==> config.mk <==
export PLATFORM = asap7
export DESIGN_NAME = sram_arbiter
export DESIGN_NICKNAME = d
export VERILOG_FILES = /design/src/rtl/sram_arb_pkg.sv /design/src/rtl/sram_arb_priority.sv /design/src/rtl/sram_arbiter.sv
export SDC_FILE = /design/constraint.sdc
export NUM_CORES = 1
export LEC_CHECK = 0
export BUFFER_PORTS_ARGS = -buffer_cell BUFx2_ASAP7_75t_R
export CORE_MARGIN = 1
export CORE_UTILIZATION = 40
export CORNER = BC
export CTS_CLUSTER_DIAMETER = 20
export DETAILED_ROUTE_END_ITERATION = 8
export GPL_TIMING_DRIVEN = 0
export PLACE_DENSITY_LB_ADDON = 0.25
export RECOVER_POWER = 50
export SYNTH_ARGS = -nofsm -noshare
export SYNTH_HDL_FRONTEND = slang
export SYNTH_SLANG_ARGS = --single-unit
==> constraint.sdc <==
# times in ps, capacitances in fF
create_clock -name clk -period 220 [get_ports clk]
set_input_delay 0 -clock clk [delete_from_list [all_inputs] [get_ports clk]]
set_output_delay 0 -clock clk [all_outputs]
set_load 0.5 [all_outputs]
==> src/rtl/sram_arb_pkg.sv <==
// sram_arb_pkg: shared types and constants for the two-port SRAM arbiter
package sram_arb_pkg;
  localparam int DATA_W = 16;
  localparam int BE_W = 2;
  localparam int NUM_PORTS = 2;
  localparam int CMD_ADDR_W = 20;
  typedef enum logic [1:0] {IDLE, ACCESS, TURN} state_t;
  typedef struct packed {
    logic                  we;
    logic [CMD_ADDR_W-1:0] addr;
    logic [DATA_W-1:0]     wdata;
    logic [BE_W-1:0]       be;
  } cmd_t;
endpackage

==> src/rtl/sram_arb_priority.sv <==
// sram_arb_priority: fixed port-0 priority with a starvation escape for port 1
module sram_arb_priority
  import sram_arb_pkg::*;
#(
  parameter int MAX_STARVE = 4
) (
  input  logic                 clk,
  input  logic                 reset,
  input  logic                 req0,
  input  logic                 req1,
  input  logic                 arb_en,
  output logic [NUM_PORTS-1:0] gnt
);
  localparam int SW = $clog2(MAX_STARVE + 1);
  logic [SW-1:0] starve;
  logic g1;
  assign g1 = arb_en && req1 && (!req0 || starve == SW'(MAX_STARVE));
  assign gnt = {g1, arb_en && req0 && !g1};
  always_ff @(posedge clk or posedge reset)
    if (reset) starve <= '0;
    else if (!req1 || g1) starve <= '0;
    else if (gnt[0]) starve <= starve + 1'b1;
endmodule

==> src/rtl/sram_arbiter.sv <==
// sram_arbiter: two-port arbiter and strobe sequencer for a 16-bit async SRAM
module sram_arbiter
  import sram_arb_pkg::*;
#(
  parameter int ADDR_W = 20,
  parameter int ACCESS_CYCLES = 2,
  parameter int MAX_STARVE = 4
) (
  input  logic              clk,
  input  logic              reset,
  input  logic              p0_req,
  input  logic              p0_we,
  input  logic [ADDR_W-1:0] p0_addr,
  input  logic [DATA_W-1:0] p0_wdata,
  input  logic [BE_W-1:0]   p0_be,
  output logic              p0_ack,
  output logic [DATA_W-1:0] p0_rdata,
  input  logic              p1_req,
  input  logic              p1_we,
  input  logic [ADDR_W-1:0] p1_addr,
  input  logic [DATA_W-1:0] p1_wdata,
  input  logic [BE_W-1:0]   p1_be,
  output logic              p1_ack,
  output logic [DATA_W-1:0] p1_rdata,
  output logic [ADDR_W-1:0] sram_addr,
  output logic [DATA_W-1:0] sram_dq_out,
  input  logic [DATA_W-1:0] sram_dq_in,
  output logic              sram_dq_oe,
  output logic              sram_ce_n,
  output logic              sram_oe_n,
  output logic              sram_we_n,
  output logic              sram_lb_n,
  output logic              sram_ub_n,
  output logic              busy
);
  localparam int CNT_W = $clog2(ACCESS_CYCLES + 1);
  state_t state;
  logic [CNT_W-1:0] cnt;
  logic cmd_we, port;
  logic [NUM_PORTS-1:0] gnt;
  cmd_t c0, c1, nxt;
  assign c0 = '{we: p0_we, addr: CMD_ADDR_W'(p0_addr), wdata: p0_wdata, be: p0_be};
  assign c1 = '{we: p1_we, addr: CMD_ADDR_W'(p1_addr), wdata: p1_wdata, be: p1_be};
  assign nxt = gnt[1] ? c1 : c0;
  assign busy = state != IDLE;
  // No grant in an ack cycle: the acked client still holds req, and waiting keeps port 0 priority intact.
  sram_arb_priority #(.MAX_STARVE(MAX_STARVE)) u_pri (
    .clk    (clk),
    .reset  (reset),
    .req0   (p0_req && !p0_ack),
    .req1   (p1_req && !p1_ack),
    .arb_en (state == IDLE && !p0_ack && !p1_ack),
    .gnt    (gnt)
  );
  always_ff @(posedge clk or posedge reset)
    if (reset) begin
      state <= IDLE;
      cnt <= '0;
      cmd_we <= 1'b0;
      port <= 1'b0;
      p0_ack <= 1'b0;
      p1_ack <= 1'b0;
      p0_rdata <= '0;
      p1_rdata <= '0;
      sram_addr <= '0;
      sram_dq_out <= '0;
      sram_dq_oe <= 1'b0;
      sram_ce_n <= 1'b1;
      sram_oe_n <= 1'b1;
      sram_we_n <= 1'b1;
      sram_lb_n <= 1'b1;
      sram_ub_n <= 1'b1;
    end else begin
      p0_ack <= 1'b0;
      p1_ack <= 1'b0;
      case (state)
        IDLE: if (|gnt) begin
          state <= ACCESS;
          cnt <= CNT_W'(1);
          cmd_we <= nxt.we;
          port <= gnt[1];
          sram_addr <= ADDR_W'(nxt.addr);
          sram_dq_out <= nxt.we ? nxt.wdata : sram_dq_out;
          sram_dq_oe <= nxt.we;
          sram_ce_n <= 1'b0;
          sram_oe_n <= nxt.we;
          sram_we_n <= !nxt.we;
          sram_lb_n <= nxt.we ? !nxt.be[0] : 1'b0;
          sram_ub_n <= nxt.we ? !nxt.be[1] : 1'b0;
        end
        ACCESS: begin
          cnt <= cnt + 1'b1;
          // Release we_n one cycle early so data is held past the strobe.
          if (cmd_we && cnt == CNT_W'(ACCESS_CYCLES - 1)) sram_we_n <= 1'b1;
          if (cnt == CNT_W'(ACCESS_CYCLES)) begin
            state <= cmd_we ? TURN : IDLE;
            p0_ack <= !port;
            p1_ack <= port;
            p0_rdata <= (!cmd_we && !port) ? sram_dq_in : p0_rdata;
            p1_rdata <= (!cmd_we && port) ? sram_dq_in : p1_rdata;
            sram_dq_oe <= 1'b0;
            sram_ce_n <= 1'b1;
            sram_oe_n <= 1'b1;
            sram_we_n <= 1'b1;
            sram_lb_n <= 1'b1;
            sram_ub_n <= 1'b1;
          end
        end
        default: state <= IDLE;
      endcase
    end
endmodule

==> asap7_excerpts/config.mk <==
# Some lines of asap7/config.mk
# The design's config.mk overrides what is set with ?=.
export DONT_USE_CELLS          = *x1p*_ASAP7* *xp*_ASAP7*
export DONT_USE_CELLS          += SDF* ICG*
export IO_PLACER_H             ?= M4
export IO_PLACER_V             ?= M5
export PLACE_DENSITY ?= 0.60
export MIN_ROUTING_LAYER       ?= M2
export MIN_CLK_ROUTING_LAYER   ?= M4
export MAX_ROUTING_LAYER       ?= M7
==> asap7_excerpts/tech.lef <==
# Some lines of asap7/lef/asap7_tech_1x_201209.lef
LAYER M2
  TYPE ROUTING ;
  DIRECTION HORIZONTAL ;
  WIDTH 0.018 ;
  PITCH 0.045 0.036 ;
END M2
LAYER M3
  TYPE ROUTING ;
  DIRECTION VERTICAL ;
  PITCH 0.036 ;
  WIDTH 0.018 ;
END M3
LAYER M4
  TYPE ROUTING ;
  DIRECTION HORIZONTAL ;
  PITCH 0.048 ;
  WIDTH 0.024 ;
END M4
LAYER M5
  TYPE ROUTING ;
  DIRECTION VERTICAL ;
  PITCH 0.048 ;
  WIDTH 0.024 ;
END M5
LAYER M6
  TYPE ROUTING ;
  DIRECTION HORIZONTAL ;
  PITCH 0.064 ;
  WIDTH 0.032 ;
END M6
LAYER M7
  TYPE ROUTING ;
  DIRECTION VERTICAL ;
  PITCH 0.064 ;
  WIDTH 0.032 ;
  TYPE ROUTING ;
  DIRECTION VERTICAL ;
END M7
# Some lines of asap7/lef/asap7sc7p5t_28_R_1x_220121a.lef
SITE asap7sc7p5t
  CLASS CORE ;
  SIZE 0.054 BY 0.270 ;
END asap7sc7p5t
==> asap7_excerpts/setRC.tcl <==
# Some lines of asap7/setRC.tcl
# kohm/um and fF/um, for estimates until the routed wires are extracted.
set_layer_rc -layer M2 -resistance 4.62311E-02 -capacitance 1.84542E-01
set_layer_rc -layer M3 -resistance 3.63251E-02 -capacitance 1.53955E-01
set_layer_rc -layer M4 -resistance 2.03083E-02 -capacitance 1.89434E-01
set_layer_rc -layer M5 -resistance 1.93005E-02 -capacitance 1.71593E-01
set_layer_rc -layer M6 -resistance 1.18619E-02 -capacitance 1.76146E-01
set_layer_rc -layer M7 -resistance 1.25311E-02 -capacitance 1.47030E-01
set_wire_rc -signal -resistance 3.23151E-02 -capacitance 1.73323E-01
set_wire_rc -clock -resistance 5.13971E-02 -capacitance 1.44549E-01
==> asap7_excerpts/cells.lib <==
/* Excerpt of the cell library that the flow read, with its values unchanged. It holds, for a
   selection of cell families, the type with the most instances after synthesis (run 1). It also
   covers part of the worst setup path after synthesis (run 1). Delay tables are given for some arcs
   of that path. Units and nominal conditions, the same in each file, are given once. Other cells,
   attributes and tables are omitted. */
/* asap7/lib/NLDM/asap7sc7p5t_AO_RVT_FF_nldm_211120.lib.gz */
library (asap7sc7p5t_AO_RVT_FF_nldm_211120) {
  delay_model : table_lookup;
  capacitive_load_unit (1,ff);
  leakage_power_unit : "1pW";
  time_unit : "1ps";
  voltage_unit : "1V";
  nom_temperature : 0;
  nom_voltage : 0.77;
  operating_conditions (PVT_0P77V_0C) {
    process : 1;
    temperature : 0;
    voltage : 0.77;
  }
  lu_table_template (delay_template_7x7_x1) {
    variable_1 : input_net_transition;
    variable_2 : total_output_net_capacitance;
  }
  cell (AOI21x1_ASAP7_75t_R) {
    area : 0.11664;
    leakage_power () {
      value : 80.7926;
    }
    pin (Y) {
      direction : output;
      function : "(!A1 * !B) + (!A2 * !B)";
      max_capacitance : 23.04;
      timing () {
        related_pin : "A2";
        timing_sense : negative_unate;
        timing_type : combinational;
        cell_rise (delay_template_7x7_x1) {
          index_1 ("5, 10, 20, 40, 80, 160, 320");
          index_2 ("0.36, 0.72, 1.44, 2.88, 5.76, 11.52, 23.04");
          values ( \
            "6.61904, 7.57595, 9.43794, 13.1391, 20.4504, 35.0378, 64.2007", \
            "7.76555, 8.77546, 10.6628, 14.3608, 21.6687, 36.3202, 65.4578", \
            "9.39493, 10.5845, 12.7651, 16.7629, 24.143, 38.7732, 67.8957", \
            "11.7534, 13.1869, 15.8286, 20.4805, 28.7235, 43.594, 72.5818", \
            "15.2158, 17.0023, 20.3459, 26.1667, 36.0269, 52.7429, 82.5106", \
            "20.6427, 22.9044, 27.1395, 34.3163, 46.5634, 66.3428, 100.886", \
            "29.273, 32.1719, 37.6842, 47.0505, 62.379, 87.3435, 128.041" \
          );
        }
      }
    }
    pin (A1) {
      direction : input;
      capacitance : 1.23979;
      rise_capacitance : 1.22328;
      fall_capacitance : 1.23979;
    }
    pin (A2) {
      direction : input;
      capacitance : 1.08977;
      rise_capacitance : 1.08884;
      fall_capacitance : 1.08977;
    }
    pin (B) {
      direction : input;
      capacitance : 1.24162;
      rise_capacitance : 1.24162;
      fall_capacitance : 1.23913;
    }
  }
}
/* asap7/lib/NLDM/asap7sc7p5t_INVBUF_RVT_FF_nldm_220122.lib.gz */
library (asap7sc7p5t_INVBUF_RVT_FF_nldm_211120) {
  lu_table_template (delay_template_7x7_x1) {
    variable_1 : input_net_transition;
    variable_2 : total_output_net_capacitance;
  }
  cell (BUFx6f_ASAP7_75t_R) {
    area : 0.1458;
    pin (Y) {
      direction : output;
      function : "A";
      max_capacitance : 184.32;
      timing () {
        related_pin : "A";
        timing_sense : positive_unate;
        timing_type : combinational;
        cell_rise (delay_template_7x7_x1) {
          index_1 ("5, 10, 20, 40, 80, 160, 320");
          index_2 ("2.88, 5.76, 11.52, 23.04, 46.08, 92.16, 184.32");
          values ( \
            "11.1796, 12.8783, 15.8158, 21.211, 31.6714, 52.4367, 93.878", \
            "12.7552, 14.4453, 17.3573, 22.7503, 33.1754, 54.0266, 95.4381", \
            "15.2904, 17.0001, 19.9247, 25.3504, 35.7968, 56.5456, 97.9057", \
            "18.7636, 20.5212, 23.5191, 28.9429, 39.4394, 60.216, 101.649", \
            "23.2679, 25.1298, 28.2278, 33.6601, 44.03, 64.9119, 106.453", \
            "28.7549, 30.8306, 34.1025, 39.6278, 50.11, 70.8639, 112.367", \
            "34.8474, 37.2272, 40.9109, 46.8083, 57.3144, 77.7961, 119.399" \
          );
        }
      }
    }
    pin (A) {
      direction : input;
      capacitance : 1.33316;
      rise_capacitance : 1.33316;
      fall_capacitance : 1.32962;
    }
  }
  cell (INVx1_ASAP7_75t_R) {
    area : 0.04374;
    leakage_power () {
      value : 32.6162;
    }
    pin (Y) {
      direction : output;
      function : "!A";
      max_capacitance : 46.08;
    }
    pin (A) {
      direction : input;
      capacitance : 0.683716;
      rise_capacitance : 0.683678;
      fall_capacitance : 0.683716;
    }
  }
}
/* asap7/lib/NLDM/asap7sc7p5t_OA_RVT_FF_nldm_211120.lib.gz */
library (asap7sc7p5t_OA_RVT_FF_nldm_211120) {
  cell (OA211x2_ASAP7_75t_R) {
    area : 0.11664;
    leakage_power () {
      value : 109.87;
    }
    pin (Y) {
      direction : output;
      function : "(A1 * B * C) + (A2 * B * C)";
      max_capacitance : 92.16;
    }
    pin (A1) {
      direction : input;
      capacitance : 0.541166;
      rise_capacitance : 0.536639;
      fall_capacitance : 0.541166;
    }
    pin (A2) {
      direction : input;
      capacitance : 0.570419;
      rise_capacitance : 0.570067;
      fall_capacitance : 0.570419;
    }
    pin (B) {
      direction : input;
      capacitance : 0.437017;
      rise_capacitance : 0.437017;
      fall_capacitance : 0.430291;
    }
    pin (C) {
      direction : input;
      capacitance : 0.447261;
      rise_capacitance : 0.447261;
      fall_capacitance : 0.439142;
    }
  }
}
/* asap7/lib/NLDM/asap7sc7p5t_SIMPLE_RVT_FF_nldm_211120.lib.gz */
library (asap7sc7p5t_SIMPLE_RVT_FF_nldm_250407) {
  lu_table_template (delay_template_7x7) {
    variable_1 : input_net_transition;
    variable_2 : total_output_net_capacitance;
  }
  cell (AND4x2_ASAP7_75t_R) {
    area : 0.11664;
    pin (Y) {
      direction : output;
      function : "(A * B * C * D)";
      max_capacitance : 92.16;
      timing () {
        related_pin : "D";
        timing_sense : positive_unate;
        timing_type : combinational;
        cell_rise (delay_template_7x7) {
          index_1 ("5, 10, 20, 40, 80, 160, 320");
          index_2 ("1.44, 2.88, 5.76, 11.52, 23.04, 46.08, 92.16");
          values ( \
            "26.2911, 29.5639, 34.8911, 43.8691, 59.9227, 90.6575, 151.53", \
            "26.9154, 30.1883, 35.5136, 44.4924, 60.5628, 91.2817, 152.157", \
            "27.9629, 31.232, 36.5554, 45.5351, 61.5901, 92.335, 153.21", \
            "29.6108, 32.9151, 38.2894, 47.305, 63.3881, 94.1326, 155.008", \
            "32.0571, 35.4309, 40.8816, 50.0111, 66.2536, 97.086, 157.957", \
            "35.8941, 39.4073, 45.0193, 54.3003, 70.6581, 101.598, 162.665", \
            "41.4636, 45.2412, 51.2216, 61.0194, 77.6487, 108.914, 169.961" \
          );
        }
      }
    }
    pin (A) {
      direction : input;
      capacitance : 0.656848;
      rise_capacitance : 0.655768;
      fall_capacitance : 0.656848;
    }
    pin (B) {
      direction : input;
      capacitance : 0.613642;
      rise_capacitance : 0.613642;
      fall_capacitance : 0.602716;
    }
    pin (C) {
      direction : input;
      capacitance : 0.611367;
      rise_capacitance : 0.611367;
      fall_capacitance : 0.600087;
    }
    pin (D) {
      direction : input;
      capacitance : 0.629098;
      rise_capacitance : 0.629098;
      fall_capacitance : 0.616871;
    }
  }
  cell (NAND2x1_ASAP7_75t_R) {
    area : 0.08748;
    cell_leakage_power : 73.0228;
    leakage_power () {
      value : 73.0228;
    }
    pin (Y) {
      direction : output;
      function : "(!A) + (!B)";
      max_capacitance : 46.08;
    }
    pin (A) {
      direction : input;
      capacitance : 1.07898;
      rise_capacitance : 1.07898;
      fall_capacitance : 1.04531;
    }
    pin (B) {
      direction : input;
      capacitance : 1.08055;
      rise_capacitance : 1.07894;
      fall_capacitance : 1.08055;
    }
  }
}
/* asap7/lib/NLDM/asap7sc7p5t_SEQ_RVT_FF_nldm_220123.lib */
library (asap7sc7p5t_SEQ_RVT_FF_nldm_220123) {
  cell (DFFASRHQNx1_ASAP7_75t_R) {
    area : 0.37908;
    leakage_power () {
      value : 190.671;
    }
    pin (QN) {
      direction : output;
      function : "IQN";
      max_capacitance : 46.08;
    }
    pin (CLK) {
      direction : input;
      capacitance : 0.503152;
      rise_capacitance : 0.503152;
      fall_capacitance : 0.502958;
    }
    pin (D) {
      direction : input;
      capacitance : 0.623429;
      rise_capacitance : 0.623429;
      fall_capacitance : 0.620511;
    }
    pin (RESETN) {
      direction : input;
      capacitance : 0.802909;
      rise_capacitance : 0.802909;
      fall_capacitance : 0.800303;
    }
    pin (SETN) {
      direction : input;
      capacitance : 1.16446;
      rise_capacitance : 1.16211;
      fall_capacitance : 1.16446;
    }
    ff (IQN,IQNN) {
      clear : "!SETN";
      clocked_on : "CLK";
      next_state : "!D";
      preset : "!RESETN";
    }
  }
}
; The excerpt's cells in the synthesized netlist (run 1)
[synth_cell_usage]
columns = cell, count, area_um2
row1 = INVx1, 123, 5.380
row2 = DFFASRHQNx1, 85, 32.222
row3 = NAND2x1, 57, 4.986
row4 = OA211x2, 44, 5.132
row5 = AOI21x1, 37, 4.316
row6 = BUFx6f, 4, 0.583
row7 = AND4x2, 1, 0.117
row8 = other types (22), 127, 12.801
row9 = total, 478, 65.537

; Worst setup path after synthesis (run 1), arc by arc
; Ideal clock, no wire load.
[synth_launch]
kind = register to register
launch_clock_arrival_ps = 0.0
[synth_arcs]
columns = cell, pins, edge_in_out, input_slew_ps, load_cap_fF, arc_delay_ps
row1 = DFFASRHQNx1, CLK to QN, rise to rise, 0.0, 1.33, 38.4
row2 = BUFx6f, A to Y, rise to rise, 17.7, 6.93, 17.0
row3 = AND4x2, D to Y, rise to rise, 10.5, 5.18, 34.5
row4 = AND2x4, B to Y, rise to rise, 23.7, 5.98, 21.4
row5 = OA211x2, B to Y, rise to rise, 13.2, 1.33, 21.5
row6 = BUFx6f, A to Y, rise to rise, 9.9, 7.55, 15.3
row7 = NOR2x2, B to Y, rise to fall, 10.9, 10.85, 19.0
row8 = BUFx12f, A to Y, fall to fall, 37.6, 11.19, 22.4
row9 = AOI21x1, A2 to Y, fall to rise, 10.2, 0.62, 8.5
[synth_capture]
t_arrival_ps = 198.1
t_required_ps = 205.0
slack_ps = 6.8

==> impl_results.md, run 1 <==
* Crit path time final at approximately 220 ps
* Via count at slightly below 7k
* Skew final at about 3.5 ps
* TritonCTS Buffers at 9
* Vias in the first global route at 6023
* Status: finished with violations
* Synthesized area at ~66 sq um
* Synth async-reset ratio at 1.00
* Leakage at about 56 nW
* Synth cell types at 29
* Clock share of power at 0.111
* Largest net degree at the start of global routing at between 80 and 90
* Failing checks: negative setup slack
* Routed wl M4 at just under 200 microns
* Share of total power in sequential cells at 0.373
* Critical path peak fanout at 10
* Unrepaired setup endpoints after global routing: true
* Tot Pwr at approximately 3.3 mW
* Post-DP HPWL at approximately 1200 microns
* PnR worst setup slack at -2.57 ps
* DIE WIDTH at about 15 microns
* WL M2 at around 630 microns
* Clk sinks at between 80 and 90
* Initial drt markers at 133
* Switching part of the total power at 0.350
* Clk slew on worst S/H paths at 20 ps
* Seq cells post-synth at 85
* Worst vdd ir at 7.33 mV
* Largest area contributor in the netlist: DFFASRHQNx1
* GPL Wtd Cong at about 0.57
* Cell Pwr Density at 30100 nW/um^2
* Critical path launch point type: flop
* FP Rows at 47
* Rel. slew slack at 0.0573
* P_int at approximately 2.1 mW
* Final net count at 1148
* Overall routing resource usage at 0.0982
* Sequential Area at 32.2 sq um
* Ant diodes at 0
* Top-area cell type share of the netlist area at 0.492
* Period utilization at 1.01
* DRC violations left at 0
* Synth area leaders: DFFASRHQNx1, INVx1, OA211x2
* Leading cell types by count after synthesis: INVx1, DFFASRHQNx1, NAND2x1
* Count of pins over their slew limit at 0
* DRT antenna net count at 0
* Die area at between 200 and 250 sq um
* Worst Max-Slew Pin Slew at approximately 300 ps
* First-pass GRT wire length at approximately 2700 microns
* CTS H-Tree Depth at 3
* Combinational share of power at 0.515
* Top-count cell post-synth: INVx1
* Synth warnings at 1
* IO buf count at approximately 170
* Seq/Total Area, Yosys at 0.492
* Routed WL per cell at ~1.8 microns
* Die H at around 15 microns
* Grt ovf at 0
* Worst hold slack at between 1 and 1.5 ps
* Post-Synthesis Cells at 478
* Routed wl M3 at roughly 1100 microns
* Clock Latency Late Sink at slightly below 50 ps
* Avg Inst Size Synth at approximately 0.14 sq um
* Final hold violations at 0
* P&R area growth vs syn at 66.5%
* Arrival time worst endpoint at 257 ps
* Crit end category: flop
* Share of cells above drive strength 1 at 0.580
* Worst EP required at approximately 250 ps
* Dominant synthesized flop cell: DFFASRHQNx1
* Max-Cap Viols at 0
* Final wirelength at between 2000 and 2500 microns
* Clock buffer depth at 2
* Final setup viols at 20
* Max Freq at between 4000 and 5000 MHz
* Reported net switching power at 1.15 mW
* Vias per std cell at about 6.0
* Multi-input logic area at between 20 and 30 sq um
* Starting Density at 0.405
* First-pass DRT Iterations at 4
* CTS root buf: BUFx4
* CTS tree: built
* Filler cells at ~760
* WS Path Type: reg -> reg
* Ports at 175
* Min-Delay Path Class: in -> reg
* CORE AREA at between 150 and 200 sq um
-- per-stage QoR --
step	setup TNS [ps]	area (sq um)	setup WS [ps]	std cells	utilization
3_3_place_gp	-268	84.7	-9.24	830	0.523
4_1_cts	0	99.6	0.473	1023	0.616
6_report	-28.2	109	-2.57	1148	0.675
5_1_grt	-172	109	-7.30	1148	0.675
3_5_place_dp	-278	84.7	-10.3	830	0.523
2_1_floorplan	0	69.2	6.82	562	-
-- logic make-up (layout without fill, tap and decap cells) --
logic type / Yosys count / count (layout) / share of synthesized area
other cells: 1 / 85 / 0.000667
compound gates: 144 / 144 / 0.250
simple gates: 95 / 95 / 0.133
buf+inv: 151 / 643 / 0.121
flops: 85 / 85 / 0.492
xor+xnor: 2 / 2 / 0.00489
-- cells in the final DEF, fill, tap and decap left out, types with 3 or more instances in the layout --
cell,count
BUFx4f,3
DFFASRHQNx1,85
OA21x2,36
INVx1,122
AND3x1,3
OR3x1,17
OAI21x1,20
TIEHIx1,85
OA211x2,44
NAND2x1,57
AO21x1,3
BUFx6f,8
NOR2x1,5
BUFx4,9
AOI21x1,37
BUFx3,12
BUFx2,482
-- repair_timing --
item,4_1_cts,5_1_grt
pin swaps,3,4
cloned,1,1
setup endpoints to repair,56,57
resized for setup,11,10
hold buffers,173,117
endpoints found under the hold margin,80,46
setup buffers,5,7
-- cell type report --
cell class	count	area share
Tap cell	94	0.0251
Clock inverter	3	0.00214
Tie cell	85	0.0341
Buffer	27	0.0251
Multi-Input combinational cell	241	0.234
Inverter	123	0.0494
Sequential cell	85	0.295
Clock buffer	12	0.0128
Timing Repair Buffer	478	0.322
-- power groups by stage --
stage               logic [mW]  clock network [mW]  registers, mW
floorplan                 1.04                   0           1.21
global placement          1.46                   0           1.23
detailed placement        1.48                   0           1.24
CTS                       1.59               0.367           1.22
global route              1.77               0.384           1.24
finish                    1.69               0.365           1.23
-- registers in the layout, summed over array words and instances (netlist names) --
register and cells:
cmd_we 1, cnt 2, p0_ack 1, p0_rdata 16
p1_ack 1, p1_rdata 16, port 1, sram_addr 20
sram_ce_n 1, sram_dq_oe 1, sram_dq_out 16, sram_lb_n 1
sram_oe_n 1, sram_ub_n 1, sram_we_n 1, state 2
u_pri.starve 3
-- layer usage --
metal / vias up / share of wire / global-route usage
M1: 2573 / - / -
M2: 3633 / 0.31 / 0.201
M3: 518 / 0.53 / 0.207
M4: 132 / 0.095 / 0.0277
M5: 0 / 0.066 / 0.0438
M6: 0 / 0 / 0
M7: - / 0 / 0
-- critical path, cell delays in order (launching register included) --
cell,delay [ps]
DFFASRHQNx1,44
BUFx6f,16
NAND2x2,7
OR4x1,32
BUFx6f,17
OR2x2,25
BUFx4f,21
OA211x2,30
AOI21x1,10
-- worst paths after layout --
kind	slack, ps	endpoint	startpoint	cells past startpoint
worst max-delay path	-3	sram_addr[7]	state[1]	8
min in group asynchronous	6	sram_dq_out[6]	reset	2
worst max register to register	-3	sram_addr[7]	state[1]	8
max in group asynchronous	96	sram_ub_n	reset	2
worst min register to register	39	sram_ce_n	sram_ce_n	1
worst min-delay path	1	sram_ub_n	p1_be[1]	6
(Power assumes the default switching activity.)
==> run 2, diff against run 1 <==
- PLACE_DENSITY: not set -> 0.77
- PLACE_DENSITY_LB_ADDON: 0.25 -> not set
==> impl_results.md, run 2 (synthesis gave the netlist of run 1 again) <==
* Largest Register: sram_addr
* P&R area growth vs syn at 66.4% (about the same)
* DP Worst Slack at -10.3 ps (-0.0241 ps)
* Ports at 175 (unchanged)
* Max-Cap Viols at 0 (unchanged)
* Commonest non-fill, non-tap cell in the layout: BUFx2
* Unrepaired setup endpoints after global routing: true
* First-pass GRT wire length at 2630 microns (-3.8%)
* Vias in the first global route at 5800 (-3.7%)
* Fin util at 0.674 (about the same)
* DIE WIDTH at 14.8 microns (unchanged)
* Ant diodes at 0 (unchanged)
* Commonest cells after routing, fill and taps aside: BUFx2, INVx1, DFFASRHQNx1, TIEHIx1, NAND2x1
* IO buf count at 174 (unchanged)
* Clock buffer depth at 2 (unchanged)
* Worst EP required at 255 ps (about the same)
* PnR worst setup slack at 1.18 ps (+3.75 ps)
* First-pass DRT Iterations at 4 (unchanged)
* Period utilization at 0.995 (-0.0170)
* Starting Density at 0.405 (unchanged)
* Crit path time final at 219 ps (-3.75 ps)
* Filler cells at 757 (+0.13%)
* Die area at 219 sq um (unchanged)
* Share of cells above drive strength 1 at 0.577 (-0.00255)
* Final wirelength at 1970 microns (-2.7%)
* FP Rows at 47 (unchanged)
* DRC violations left at 0 (unchanged)
* GPL Wtd Cong at 0.571 (-0.45%)
* Final net count at 1144 (-0.35%)
* WS Path Type: reg -> reg
* CTS H-Tree Depth at 3 (unchanged)
* Status: complete, no violations
* Clk slew on worst S/H paths at 20 ps (about the same)
* Initial drt markers at 203 (+53%)
* Max Freq at 4570 MHz (+1.7%)
* TritonCTS Buffers at 9 (unchanged)
* Leakage at 55.8 nW (-0.26%)
* Final setup viols at 0 (-100%)
* Number of flip-flops in the largest register at 20 (unchanged)
* Post-DP HPWL at 1130 microns (-5.1%)
* Clk sinks at 85 (unchanged)
* CTS tree: built
* Min-Delay Path Class: in -> reg
* CORE AREA at 162 sq um (unchanged)
* Grt ovf at 0 (unchanged)
* Skew final at 3.78 ps (+0.275 ps)
* Critical path peak fanout at 10 (unchanged)
* DRT antenna net count at 0 (unchanged)
* Clock Latency Late Sink at 48 ps (about the same)
* CTS root buf: BUFx4
* Overall routing resource usage at 0.0944 (-0.00385)
* Worst Max-Slew Pin Slew at 155 ps (-146 ps)
* Die H at 14.8 microns (unchanged)
* Via count at 6720 (-2.0%)
* Worst vdd ir at 6.97 mV (-5.0%)
* Largest net degree at the start of global routing at 86 (unchanged)
* Count of pins over their slew limit at 0 (unchanged)
* Rel. slew slack at 0.514 (+0.457)
* Setup TNS at 0 ps (+28.2 ps)
* Arrival time worst endpoint at 254 ps (-3 ps)
* Critical path launch point type: flop
* Crit end category: flop
* Final hold violations at 0 (unchanged)
* Routed WL per cell at 1.72 microns (-2.3%)
* Vias per std cell at 5.87 (-1.6%)
* Cell Pwr Density at 30300 nW/um^2 (+0.60%)
[run 2: changes by cell type in the layout (fill, tap and decap cells not counted)]
| cell | previous run | this run |
|---|---|---|
| BUFx12 | 1 | 2 |
| BUFx2 | 482 | 478 |
| BUFx3 | 12 | 10 |
| BUFx4f | 3 | 5 |
| BUFx6f | 8 | 7 |
| BUFx8 | 1 | 2 |
| INVx1 | 122 | 123 |
| INVx2 | 1 | 0 |
| INVx3 | 2 | 1 |
[run 2: area by class of cell]
cell class	instances	area [sq um]	area share
Clock buffer	13	1.74	0.0159
Clock inverter	2	0.160	0.00147
Buffer	27	2.81	0.0258
Tap cell	94	2.74	0.0251
Inverter	123	5.38	0.0493
Tie cell	85	3.72	0.0341
Timing Repair Buffer	474	34.8	0.319
Multi-Input combinational cell	241	25.5	0.234
Sequential cell	85	32.2	0.295
[run 2: metal layers]
| layer | track usage | wire length [microns] | vias up |
|---|---|---|---|
| M7 | 0 | 0 | - |
| M5 | 0.0392 | 92 | 0 |
| M1 | - | - | 2565 |
| M4 | 0.0345 | 223 | 122 |
| M6 | 0 | 0 | 0 |
| M2 | 0.201 | 631 | 3522 |
| M3 | 0.188 | 1020 | 511 |
[run 2: repair_timing]
action / 4_1_cts / 5_1_grt
resized for setup: 15 / 9
pin swaps: 0 / 6
endpoints found under the hold margin: 80 / 130
setup endpoints to repair: 55 / 62
setup buffers: 5 / 2
cloned: 0 / 0
hold buffers: 171 / 120
[run 2: final timing paths]
kind,start,end,slack (ps),depth (start not counted)
worst min-delay path,p0_req,cnt[1],2,5
max in group asynchronous,reset,sram_ub_n,128,6
worst min register to register,sram_ce_n,sram_ce_n,39,1
min in group asynchronous,reset,sram_dq_out[6],4,6
worst max-delay path,p1_ack,sram_dq_out[5],1,7
worst max register to register,p1_ack,sram_dq_out[5],1,7
[run 2: where the power goes]
part	switching [mW]	internal (mW)	leakage, nW	total, mW
clock	0.199	0.205	1.56	0.403
sequential	0.214	1.01	10.1	1.22
combinational	0.725	0.949	44.2	1.67
total	1.14	2.16	55.8	3.30
[run 2: per-stage QoR]
stage	area, sq um	hold slack (ps)	instances	power [mW]
after floorplan	69.2	-0.545	562	2.25
after global placement	84.7	13.3	830	2.70
after detailed placement	84.7	13.5	830	2.71
after CTS	100	-28.5	1021	3.22
after global routing	109	0.634	1144	3.41
final	109	2.40	1144	3.30
[run 2: worst max-delay path, cell delays in order (launching register included)]
cell         delay (ps)
DFFASRHQNx1          53
INVx1                16
OR4x1                29
BUFx6f               16
OA211x2              33
BUFx6f               21
OA211x2              25
AOI21x1              10
